--- config.mk ---
export PLATFORM = asap7
export DESIGN_NAME = ex_trap_arbiter
export DESIGN_NICKNAME = d
export VERILOG_FILES = /design/src/rtl/ex_trap_pkg.sv /design/src/rtl/ex_trap_sync_edge.sv /design/src/rtl/ex_trap_arbiter.sv
export SDC_FILE = /design/constraint.sdc
export NUM_CORES = 1
export LEC_CHECK = 0
export BUFFER_PORTS_ARGS = -buffer_cell BUFx3_ASAP7_75t_R
export CAP_MARGIN = 40
export CORE_MARGIN = 0.75
export CORE_UTILIZATION = 40
export CORNER = TC
export CTS_BUF_LIST = BUFx2_ASAP7_75t_R
export DETAILED_ROUTE_END_ITERATION = 16
export GPL_TIMING_DRIVEN = 0
export PLACE_DENSITY = 0.64
export RECOVER_POWER = 100
export SLEW_MARGIN = 20
export SYNTH_ARGS = -nofsm -noshare
export SYNTH_HDL_FRONTEND = slang
export SYNTH_SLANG_ARGS = --single-unit
--- constraint.sdc ---
# times in ps, capacitances in fF
create_clock -name clk -period 250 [get_ports clk]
set_clock_uncertainty 15 [all_clocks]
set_input_delay 25 -clock clk [delete_from_list [all_inputs] [get_ports clk]]
set_output_delay 25 -clock clk [all_outputs]
set_load 3 [all_outputs]
--- src/rtl/ex_trap_pkg.sv ---
// Shared types and helpers for the external-trap arbiter.
// Holds the arbiter state encoding, the source-count ceiling and the
// round-robin pick function used by ex_trap_arbiter.
package ex_trap_pkg;

    typedef enum logic [1:0] {
        IDLE = 2'd0,
        REQ  = 2'd1,
        GAP  = 2'd2
    } state_e;

    localparam int SRC_NUM_MAX = 32;

    // Returns the first set bit of req at or after (last+1), wrapping at n.
    // Starting the search at last+1 gives the previous winner lowest priority.
    // Callers guarantee last < n; the result is 0 when req is empty.
    function automatic logic [4:0] rr_pick(input logic [SRC_NUM_MAX-1:0] req,
                                           input logic [4:0]             last,
                                           input int                     n);
        logic [4:0] pick;
        logic       found;
        int         idx;
        pick  = '0;
        found = 1'b0;
        for (int i = 1; i <= SRC_NUM_MAX; i++) begin
            idx = int'(last) + i;
            if (idx >= n) idx = idx - n;
            if (idx >= n) idx = idx - n;
            if ((i <= n) && !found && req[idx]) begin
                pick  = 5'(idx);
                found = 1'b1;
            end
        end
        return pick;
    endfunction

endpackage

--- src/rtl/ex_trap_sync_edge.sv ---
// Per-source capture cell: SYNC_STAGES-deep synchroniser for an
// asynchronous interrupt pin followed by a rising-edge detector.
// edge_o is a one-cycle pulse in the clk domain.
module trap_sync_edge #(
    parameter int SYNC_STAGES = 2
) (
    input  logic clk,
    input  logic rst,
    input  logic async_i,
    output logic edge_o
);

    logic [SYNC_STAGES-1:0] sync_q;
    logic                   prev_q;

    // Shift the raw pin through the synchroniser and keep one cycle of history.
    always_ff @(posedge clk or posedge rst) begin
        if (rst) begin
            sync_q <= '0;
            prev_q <= 1'b0;
        end else begin
            sync_q <= {sync_q[SYNC_STAGES-2:0], async_i};
            prev_q <= sync_q[SYNC_STAGES-1];
        end
    end

    assign edge_o = sync_q[SYNC_STAGES-1] & ~prev_q;

endmodule

--- src/rtl/ex_trap_arbiter.sv ---
// External interrupt collector for the core trap input.
// Each source is synchronised, edge detected and latched as pending; pending
// sources are granted round-robin over a valid/ready handshake with a
// one-cycle gap after every accepted trap.
// Optional feature macro: EX_TRAP_MASK_EN adds a writable enable mask
// (reset all-ones); without it every source is always enabled.
module ex_trap_arbiter
    import ex_trap_pkg::*;
#(
    parameter  int SRC_NUM     = 4,
    parameter  int SYNC_STAGES = 2,
    localparam int ID_W        = $clog2(SRC_NUM)
) (
    input  logic               clk,
    input  logic               rst,
    input  logic [SRC_NUM-1:0] src_i,
    output logic               trap_valid_o,
    input  logic               trap_ready_i,
    output logic [ID_W-1:0]    trap_id_o,
`ifdef EX_TRAP_MASK_EN
    input  logic               mask_we_i,
    input  logic [SRC_NUM-1:0] mask_wdata_i,
    output logic [SRC_NUM-1:0] mask_o,
`endif
    output logic [SRC_NUM-1:0] pend_o
);

    logic [SRC_NUM-1:0] edge_vec;
    logic [SRC_NUM-1:0] mask_vec;
    logic [SRC_NUM-1:0] arb_req;
    logic [SRC_NUM-1:0] clr_vec;
    logic [SRC_NUM-1:0] pend_q, pend_d;
    logic               valid_q, valid_d;
    logic [ID_W-1:0]    id_q, id_d;
    logic [ID_W-1:0]    last_q, last_d;
    logic [ID_W-1:0]    pick_id;
    state_e             state_q, state_d;

    for (genvar n = 0; n < SRC_NUM; n++) begin : g_src
        trap_sync_edge #(.SYNC_STAGES(SYNC_STAGES)) u_sync (
            .clk     (clk),
            .rst     (rst),
            .async_i (src_i[n]),
            .edge_o  (edge_vec[n])
        );
    end

`ifdef EX_TRAP_MASK_EN
    logic [SRC_NUM-1:0] mask_q;

    // Software-writable enable mask; masked sources still collect pending bits.
    always_ff @(posedge clk or posedge rst) begin
        if (rst) mask_q <= '1;
        else if (mask_we_i) mask_q <= mask_wdata_i;
    end

    assign mask_vec = mask_q;
    assign mask_o   = mask_q;
`else
    assign mask_vec = '1;
`endif

    assign arb_req = pend_q & mask_vec;
    assign pick_id = ID_W'(rr_pick(SRC_NUM_MAX'(arb_req), 5'(last_q), SRC_NUM));

    // Arbiter state register.
    always_ff @(posedge clk or posedge rst) begin
        if (rst) state_q <= IDLE;
        else     state_q <= state_d;
    end

    // Next-state logic: request only from IDLE, hold REQ until accepted, one GAP cycle.
    always_comb begin
        state_d = state_q;
        case (state_q)
            IDLE:    if (|arb_req)    state_d = REQ;
            REQ:     if (trap_ready_i) state_d = GAP;
            GAP:     state_d = IDLE;
            default: state_d = IDLE;
        endcase
    end

    // Output logic: launch a request on a pick, retire it on ready.
    always_comb begin
        valid_d = valid_q;
        id_d    = id_q;
        last_d  = last_q;
        clr_vec = '0;
        case (state_q)
            IDLE: begin
                if (|arb_req) begin
                    valid_d = 1'b1;
                    id_d    = pick_id;
                end
            end
            REQ: begin
                if (trap_ready_i) begin
                    valid_d      = 1'b0;
                    last_d       = id_q;
                    clr_vec[id_q] = 1'b1;
                end
            end
            default: ;
        endcase
    end

    // A new edge in the clearing cycle wins, so the source is never lost.
    assign pend_d = (pend_q & ~clr_vec) | edge_vec;

    // Request, id, rr pointer and pending registers.
    always_ff @(posedge clk or posedge rst) begin
        if (rst) begin
            valid_q <= 1'b0;
            id_q    <= '0;
            last_q  <= ID_W'(SRC_NUM - 1);
            pend_q  <= '0;
        end else begin
            valid_q <= valid_d;
            id_q    <= id_d;
            last_q  <= last_d;
            pend_q  <= pend_d;
        end
    end

    assign trap_valid_o = valid_q;
    assign trap_id_o    = id_q;
    assign pend_o       = pend_q;

endmodule

==> metrics.txt, run 1 <==
clock latency at the later pin of the worst-skew pair=47 ps; worst slack at placement=8.03 ps; critical path's slowest cell=DFFASRHQNx1; critical path's largest stage delay=83 ps; Post-DP HPWL=156 um; Clock power frac=12.1%; First-pass DRT Iterations=2; M2 global-route usage=12.5%; critical path's top delay family=flip-flops; Max transition margin=39.5%; Avg WL per Cell=1.14 um; FF+latch count, synth=23; placed inst area=17.3 um^2; Tmin final=242 ps; core area=33.4 um^2; H-tree depth=1; worst r2r dst=trap_id_o[1]; critical-path cell list=INVx1 -> AND4x1 -> OA21x2 -> OR4x1 -> OA21x2; number of max-cap violations=0; cell with the most instances after synthesis=DFFASRHQNx1; Layout Cell Area excl Fill=18.4 um^2; Seq/Total Area, Yosys=62.4%; Critical Path Source=last_q[1]; GRT Total Usage=5.46%; CP required=266 ps; status=complete, no violations; Internal Power=0.236 mW; asr flop ratio synth=100%; synth cell count leaders=23 x DFFASRHQNx1, 18 x INVx1, 9 x OA21x2; CP Launch Type=flop; Max Buffers Root-to-Sink=2; ant diodes=0; Sw Share=38.6%; Fmax=4.13 GHz; M3 usage=10.8%; net load switching power=0.149 mW; clk slew on worst S/H paths=36 ps; Die Area=54.9 um^2; Worst R2R Setup Slack=8 ps; I/O pin count=14; initial DRC count=16; largest net degree at the start of global routing=24; Most Crowded Layer GR=M2; Bufs and invs on worst path=1; CP most frequent cell=OA21x2; first-pass GRT wire length=365 um; Setup TNS=0 ps; grt total ovfl=0; Flop pwr share=42.9%; RSZ-0062 raised after global routing=false; CP arrival=259 ps; Final GP Congestion=0.473; vias per cell=5.09; fin. max-slew vios=0; Nets=149; vias=932; Post-synth top flop=DFFASRHQNx1; Ys Warns=1; die height=7.41 um; ANT nets after route=0; share of cells above drive strength 1=34.8%; Die W=7.41 um; CP Class=reg -> reg; Fin. Hold Viols=0; slack of the critical path=7.94 ps; Syn Area/Cell=0.161 um^2; total power=0.385 mW; M4 usage=1.53%; worst-path fanout max=6; CTS tree=built; Root Buffer=BUFx2; Clock Sinks=23; Num CTS Buffers=3; minimum hold slack=4.45 ps; Synth area leader=DFFASRHQNx1; Routed WL=208 um; Post-CTS Resized=0; Area Overhead vs Synth=31.9%; reg-to-reg startpoint=last_q[1]; leakage=11.4 nW; Setup violations, final=0; Cell Rows=21; Hold Crit Class=in -> async; Logic pwr share=45.0%; CP Capture Type=flop; Syn Std Cell Area=14.0 um^2; Yosys top cell area share=62.4%; r2r worst-path depth=5; ranking of synthesized cells by area=DFFASRHQNx1 62%, OA21x2 6.6%, INVx1 5.6%; post-synthesis cell type count=21; Tcrit/Tclk final=96.8%; vias in the first global route=898; pwr dens=20900 mW/mm^2; starting density of the core=41.9%; I/O Buffers=13; Mapped Cells=87; DRC viols=0; transition time of the tightest slew-check pin=194 ps; Peak VDD IR=0.0123 V
==> registers in the layout, summed over array words and instances, names as in the netlist <==
name and cells:
g_src.u_sync.prev_q 4, g_src.u_sync.sync_q 8, last_q 2, pend_o 4
state_q 2, trap_id_o 2, trap_valid_o 1
==> final cells by class <==
cell class                      instances  area (um^2)
Fill cell                             186         14.9
Sequential cell                        23         8.72
Multi-Input combinational cell         40         3.97
Timing Repair Buffer                   28         2.07
Tap cell                               42         1.22
Inverter                               22         1.08
Tie cell                               23         1.01
Clock buffer                            4        0.292
Buffer                                  1       0.0729
==> what timing repair did <==
action / 4_1_cts / 5_1_grt
hold buffers: 14 / 0
hold endpoints to repair: 6 / 0
setup endpoints to repair: 0 / 1
setup buffers: 0 / 1
==> per-layer routing <==
metal  wire (um)  vias up
M1             -      367
M2            82      514
M3           106       44
M4            15        7
M5             3        0
M6             0        0
M7             0        -
==> cells by family (layout without fill, tap and decap cells) <==
family,count (synthesis),count (layout),share of synthesized area (%)
DFF,23,23,62.4
buffers and inverters,23,55,8.87
other,1,23,0.313
AOI/OAI and AO/OA,21,21,15.8
and+or+nand+nor,19,19,12.6
==> placed cells by master (no fill, tap or decap), drive strengths merged, types with 2 or more instances in the layout <==
| cell type | netlist | final |
|---|---|---|
| DFFASRHQN | 23 | 23 |
| AO221 | 2 | 2 |
| AND3 | 7 | 7 |
| INV | 22 | 22 |
| TIEHI | 1 | 23 |
| OR3 | 3 | 3 |
| NAND2 | 4 | 4 |
| AND4 | 3 | 3 |
| OA21 | 9 | 9 |
| AO21 | 7 | 7 |
| BUF | 1 | 33 |
==> power by group through the flow <==
stage,clock (mW),combinational [mW],sequential [mW]
after floorplan,0,0.135,0.169
after global placement,0,0.170,0.173
after detailed placement,0,0.171,0.174
after CTS,0.0480,0.175,0.170
after global routing,0.0506,0.184,0.167
final,0.0468,0.173,0.165
==> how the worst max path moves through the flow <==
stage | endpoint | cells past startpoint
after CTS | trap_id_o[0] | 4
final | trap_id_o[1] | 5
after global routing | trap_id_o[1] | 5
after global placement | trap_id_o[0] | 4
after floorplan | trap_id_o[0] | 4
after detailed placement | trap_id_o[0] | 4
==> per-stage QoR <==
stage | util, % | std cells
finish | 55.2 | 183
CTS | 55.7 | 182
detailed placement | 51.8 | 164
global placement | 51.8 | 164
global route | 55.2 | 183
floorplan | - | 109
Power figures use the tool's default switching activity.
==> run 2, diff against run 1 <==
PLACE_DENSITY = 0.62   (was 0.64)
==> run 2 against run 1 <==
  * Global-route usage hardly changed
  * Register-to-register slack is essentially flat
  * Critical path depth unchanged
  * Clock-buffer cell count did not move
  * Die area unchanged
  * Critical path type unchanged
  * Worst setup slack better by 0.90 ps
  * Design area is the same
  * Non-clock buffer count unchanged
  * Critical endpoint is now trap_id_o[0]
  * Hold slack lost 1.0 ps
  * Sequential share of layout area unchanged
  * Fmax increased by 0.37%
==> metrics.txt, run 2 (synthesis gave the netlist of run 1 again) <==
status=complete, no violations; number of max-cap violations=0 (unchanged); transition time of the tightest slew-check pin=193 ps (-0.623 ps); CTS tree=built; clock latency at the later pin of the worst-skew pair=46 ps (about the same); Logic pwr share=45.3% (+0.3 points); CP arrival=254 ps (-5 ps); Critical Path Source=pend_o[2]; Internal Power=0.236 mW (about the same); Clock power frac=12.0% (about the same); worst-path fanout max=6 (unchanged); core area=33.4 um^2 (unchanged); slack of the critical path=8.83 ps (+0.896 ps); Max transition margin=39.7% (+0.19 points); grt total ovfl=0 (unchanged); Flop pwr share=42.8% (about the same); Clock Sinks=23 (unchanged); Num CTS Buffers=3 (unchanged); Area Overhead vs Synth=31.9% (unchanged); first-pass GRT wire length=363 um (-0.55%); initial DRC count=12 (-4); Tmin final=241 ps (-0.896 ps); Sw Share=38.7% (+0.046 points); Avg WL per Cell=1.18 um (+3.8%); Worst R2R Setup Slack=9 ps (about the same); Cell Rows=21 (unchanged); CP Capture Type=flop; placed inst area=17.3 um^2 (unchanged); Root Buffer=BUFx2; fill count=201 (+8.1%); vias=915 (-1.8%); Peak VDD IR=0.0113 V (-8.3%); fin. max-slew vios=0 (unchanged); DRC viols=0 (unchanged); Final GP Congestion=0.475 (+0.27%); CP Class=reg -> reg; max reg flops=8 (unchanged); vias per cell=5.00 (-1.8%); First-pass DRT Iterations=2 (unchanged); worst slack at placement=6.15 ps (-1.88 ps); pwr dens=20900 mW/mm^2 (about the same); reg-to-reg startpoint=pend_o[2]; GRT Total Usage=5.45% (-0.014 points); Tcrit/Tclk final=96.5% (-0.36 points); most common cell after layout, fill and taps aside=BUFx2; die height=7.41 um (unchanged); Max Buffers Root-to-Sink=2 (unchanged); leakage=11.4 nW (unchanged); ANT nets after route=0 (unchanged); r2r worst-path depth=5 (unchanged); Fmax=4.15 GHz (+0.37%); I/O Buffers=13 (unchanged); starting density of the core=41.9% (unchanged); worst r2r dst=trap_id_o[0]; Setup TNS=0 ps (unchanged); H-tree depth=1 (unchanged); clk slew on worst S/H paths=36 ps (about the same); most frequent cells in the layout=31 x BUFx2, 23 x DFFASRHQNx1, 23 x TIEHIx1; Setup violations, final=0 (unchanged); Hold Crit Class=in -> async; Nets=149 (unchanged); Layout Cell Area excl Fill=18.4 um^2 (unchanged); ant diodes=0 (unchanged); RSZ-0062 raised after global routing=false; Fin. Hold Viols=0 (unchanged); share of cells above drive strength 1=34.8% (unchanged); I/O pin count=14 (unchanged); vias in the first global route=920 (+2.4%); Post-DP HPWL=164 um (+5.4%); largest net degree at the start of global routing=24 (unchanged); CP required=262 ps (-4 ps); Top reg by flops=g_src.u_sync.sync_q; Die W=7.41 um (unchanged); net load switching power=0.149 mW (+0.21%); Routed WL=216 um (+3.8%); Die Area=54.9 um^2 (unchanged); CP Launch Type=flop
run 2: cell counts in the layout (fill, tap and decap cells not counted):
Identical to the previous run, type by type.
run 2: layer usage:
layer	GRT usage, %	up-vias	routed length, um
M1	-	367	-
M2	10.5	500	79
M3	12.7	40	117
M4	1.61	8	13
M5	1.69	0	6
M6	0	0	0
M7	0	-	0
run 2: through the flow:
stage	std cells	utilization, %	power, mW	hold slack [ps]
floorplan	109	-	0.304	-0.376
global placement	164	51.8	0.342	14.0
detailed placement	164	51.8	0.346	14.1
CTS	182	55.7	0.394	4.62
global route	183	55.2	0.401	5.48
finish	183	55.2	0.386	3.40
run 2: critical path, stage by stage (launching register included):
cell	delay (ps)
DFFASRHQNx1	61
BUFx2	33
AND4x2	26
OR3x1	37
AO221x1	39
OAI21x1	10
run 2: worst max path at each step:
stage	slack (ps)	endpoint	cells past startpoint
floorplan	17	trap_id_o[0]	4
global placement	7	trap_id_o[0]	4
detailed placement	6	trap_id_o[0]	4
CTS	2	trap_id_o[0]	4
global route	0.4	trap_id_o[1]	5
finish	9	trap_id_o[0]	5
run 2: final cells by class:
class	instances	area [um^2]	area share (%)
timing repair buffer	28	2.07	11.2
inverter	22	1.08	5.85
buffer	1	0.0729	0.396
sequential	23	8.72	47.3
clock buffer	4	0.292	1.58
multi-input combinational	40	3.97	21.5
tap	42	1.22	6.65
tie	23	1.01	5.46
run 2: repair_timing:
item / CTS / global route
resized for setup: 0 / 0
hold endpoints to repair: 6 / 0
setup buffers: 0 / 1
hold buffers: 14 / 0
setup endpoints to repair: 0 / 1
run 2: power groups by stage:
stage | clock network (mW) | logic [mW] | registers (mW)
final | 0.0462 | 0.175 | 0.165
after global routing | 0.0503 | 0.183 | 0.167
after CTS | 0.0478 | 0.176 | 0.170
after detailed placement | 0 | 0.172 | 0.174
after global placement | 0 | 0.170 | 0.172
after floorplan | 0 | 0.135 | 0.169
==> run 3, diff against run 2 <==
CORE_UTILIZATION = 58   (was 40)
PLACE_DENSITY = 0.83   (was 0.62)
==> run 3 against run 2 <==
  * Total power is 0.59% higher
  * Fmax decreased by 0.99%
  * Clock-buffer cell count is the same
  * Via count rose by 5.5%
  * Design area fell by 1.2%
  * Register-to-register slack lost 2 ps
  * Non-clock buffer count unchanged
  * Critical endpoint unchanged
  * Largest cell class unchanged
==> metrics.txt, run 3 (synthesis gave the netlist of run 1 again) <==
Max Buffers Root-to-Sink=2 (unchanged); Setup violations, final=0 (unchanged); pwr dens=21300 mW/mm^2 (+1.8%); Tmin final=244 ps (+2.40 ps); CTS tree=built; clk slew on worst S/H paths=36 ps (about the same); vias=965 (+5.5%); CP Capture Type=flop; transition time of the tightest slew-check pin=193 ps (+0.192 ps); Peak VDD IR=0.00825 V (-27%); First-pass DRT Iterations=2 (unchanged); Nets=149 (unchanged); CP arrival=260 ps (+7 ps); clock latency at the later pin of the worst-skew pair=47 ps (about the same); Post-DP HPWL=158 um (-3.8%); I/O pin count=14 (unchanged); worst slack at placement=7.74 ps (+1.59 ps); Die Area=41.0 um^2 (-25%); status=complete, no violations; Setup TNS=0 ps (unchanged); ANT nets after route=0 (unchanged); Hold Crit Class=in -> async; grt total ovfl=0 (unchanged); number of max-cap violations=0 (unchanged); r2r worst-path depth=4 (-1); leakage=11.4 nW (+0.14%); CP required=267 ps (+5 ps); Cell Rows=17 (-19%); Clock Sinks=23 (unchanged); RSZ-0062 raised after global routing=false; Num CTS Buffers=3 (unchanged); die height=6.41 um (-14%); Die W=6.41 um (-14%); worst-path fanout max=6 (unchanged); starting density of the core=62.6% (+21 points); CP Class=reg -> reg; Fin. Hold Viols=0 (unchanged); GRT Total Usage=7.49% (+2.0 points); Fmax=4.11 GHz (-0.99%); Top reg by flops=g_src.u_sync.sync_q; largest net degree at the start of global routing=24 (unchanged); first-pass GRT wire length=391 um (+7.7%); Routed WL=226 um (+4.6%); core area=22.3 um^2 (-33%); M2 wire length=75 um (-5.1%); most frequent cells in the layout=30 x BUFx2, 23 x DFFASRHQNx1, 23 x TIEHIx1; share of cells above drive strength 1=34.8% (unchanged); vias per cell=5.51 (+10%); I/O Buffers=13 (unchanged); slack of the critical path=6.43 ps (-2.40 ps); Post-CTS Resized=0 (unchanged); Root Buffer=BUFx2; max reg flops=8 (unchanged); initial DRC count=28 (+16); Avg WL per Cell=1.29 um (+9.4%); Routed M3 length=123 um (+5.1%); Tcrit/Tclk final=97.4% (+0.96 points); Final GP Congestion=0.513 (+8.1%); Area Overhead vs Synth=30.4%; M4 WL=20 um (+54%); vias in the first global route=930 (+1.1%); most common cell after layout, fill and taps aside=BUFx2; H-tree depth=1 (unchanged); fin. max-slew vios=0 (unchanged); DRC viols=0 (unchanged); CP Launch Type=flop; ant diodes=0 (unchanged); Max transition margin=39.7% (-0.060 points)
==> run 3: changes by cell type in the layout (fill, tap and decap cells not counted) <==
cell   delta
BUFx2     -1
BUFx3     +1
==> run 3: what timing repair did <==
item | in CTS | in global routing
hold endpoints to repair | 6 | 0
setup buffers | 0 | 1
endpoints found under the setup margin | 0 | 1
hold buffers | 14 | 0
==> run 3: layout make-up <==
type	instances	area (um^2)
well taps	34	0.991
flip-flops and latches	23	8.72
multi-input cells	40	3.97
tie cells	23	1.01
inverters	22	1.08
clock buffers	4	0.292
plain buffers	1	0.0729
repair buffers	28	2.08
fillers	121	4.10
==> run 3: metrics by stage <==
stage          hold slack [ps]  utilization [%]  instances  area [um^2]  power (mW)
2_1_floorplan           -0.376                -        109         14.9       0.304
3_3_place_gp              14.0             76.5        156         17.1       0.341
3_5_place_dp              14.1             76.5        156         17.1       0.345
4_1_cts                   3.07             82.4        174         18.4       0.393
5_1_grt                   4.98             81.6        175         18.2       0.402
6_report                  4.19             81.6        175         18.2       0.388
==> run 3: power by group <==
group / switching [mW] / internal (mW)
Combinational: 0.0862 / 0.0860
Clock: 0.0303 / 0.0164
Sequential: 0.0343 / 0.135
==> run 3: worst max-delay path, stage by stage (launching register included) <==
cell and delay [ps]:
DFFASRHQNx1 92, AND4x2 34, OR3x1 37, AO221x1 39, OAI21x1 11
==> run 3: worst paths after layout <==
kind	from	end	slack, ps
min in group clk	src_i[0]	g_src[0].u_sync.sync_q[0]	7
worst min register to register	g_src[2].u_sync.sync_q[0]	g_src[2].u_sync.sync_q[1]	28
max in group asynchronous	rst	last_q[0]	135
worst min-delay path	rst	g_src[1].u_sync.sync_q[0]	4
worst max-delay path	pend_o[2]	trap_id_o[0]	6
worst max register to register	pend_o[2]	trap_id_o[0]	6
==> run 3: layer usage <==
layer,up-vias,global-route usage [%],share of wire [%]
M1,367,-,-
M4,10,2.06,8.8
M5,0,3.09,3.1
M6,0,0,0
M3,55,15.8,54
M7,-,0,0
M2,533,15.7,33
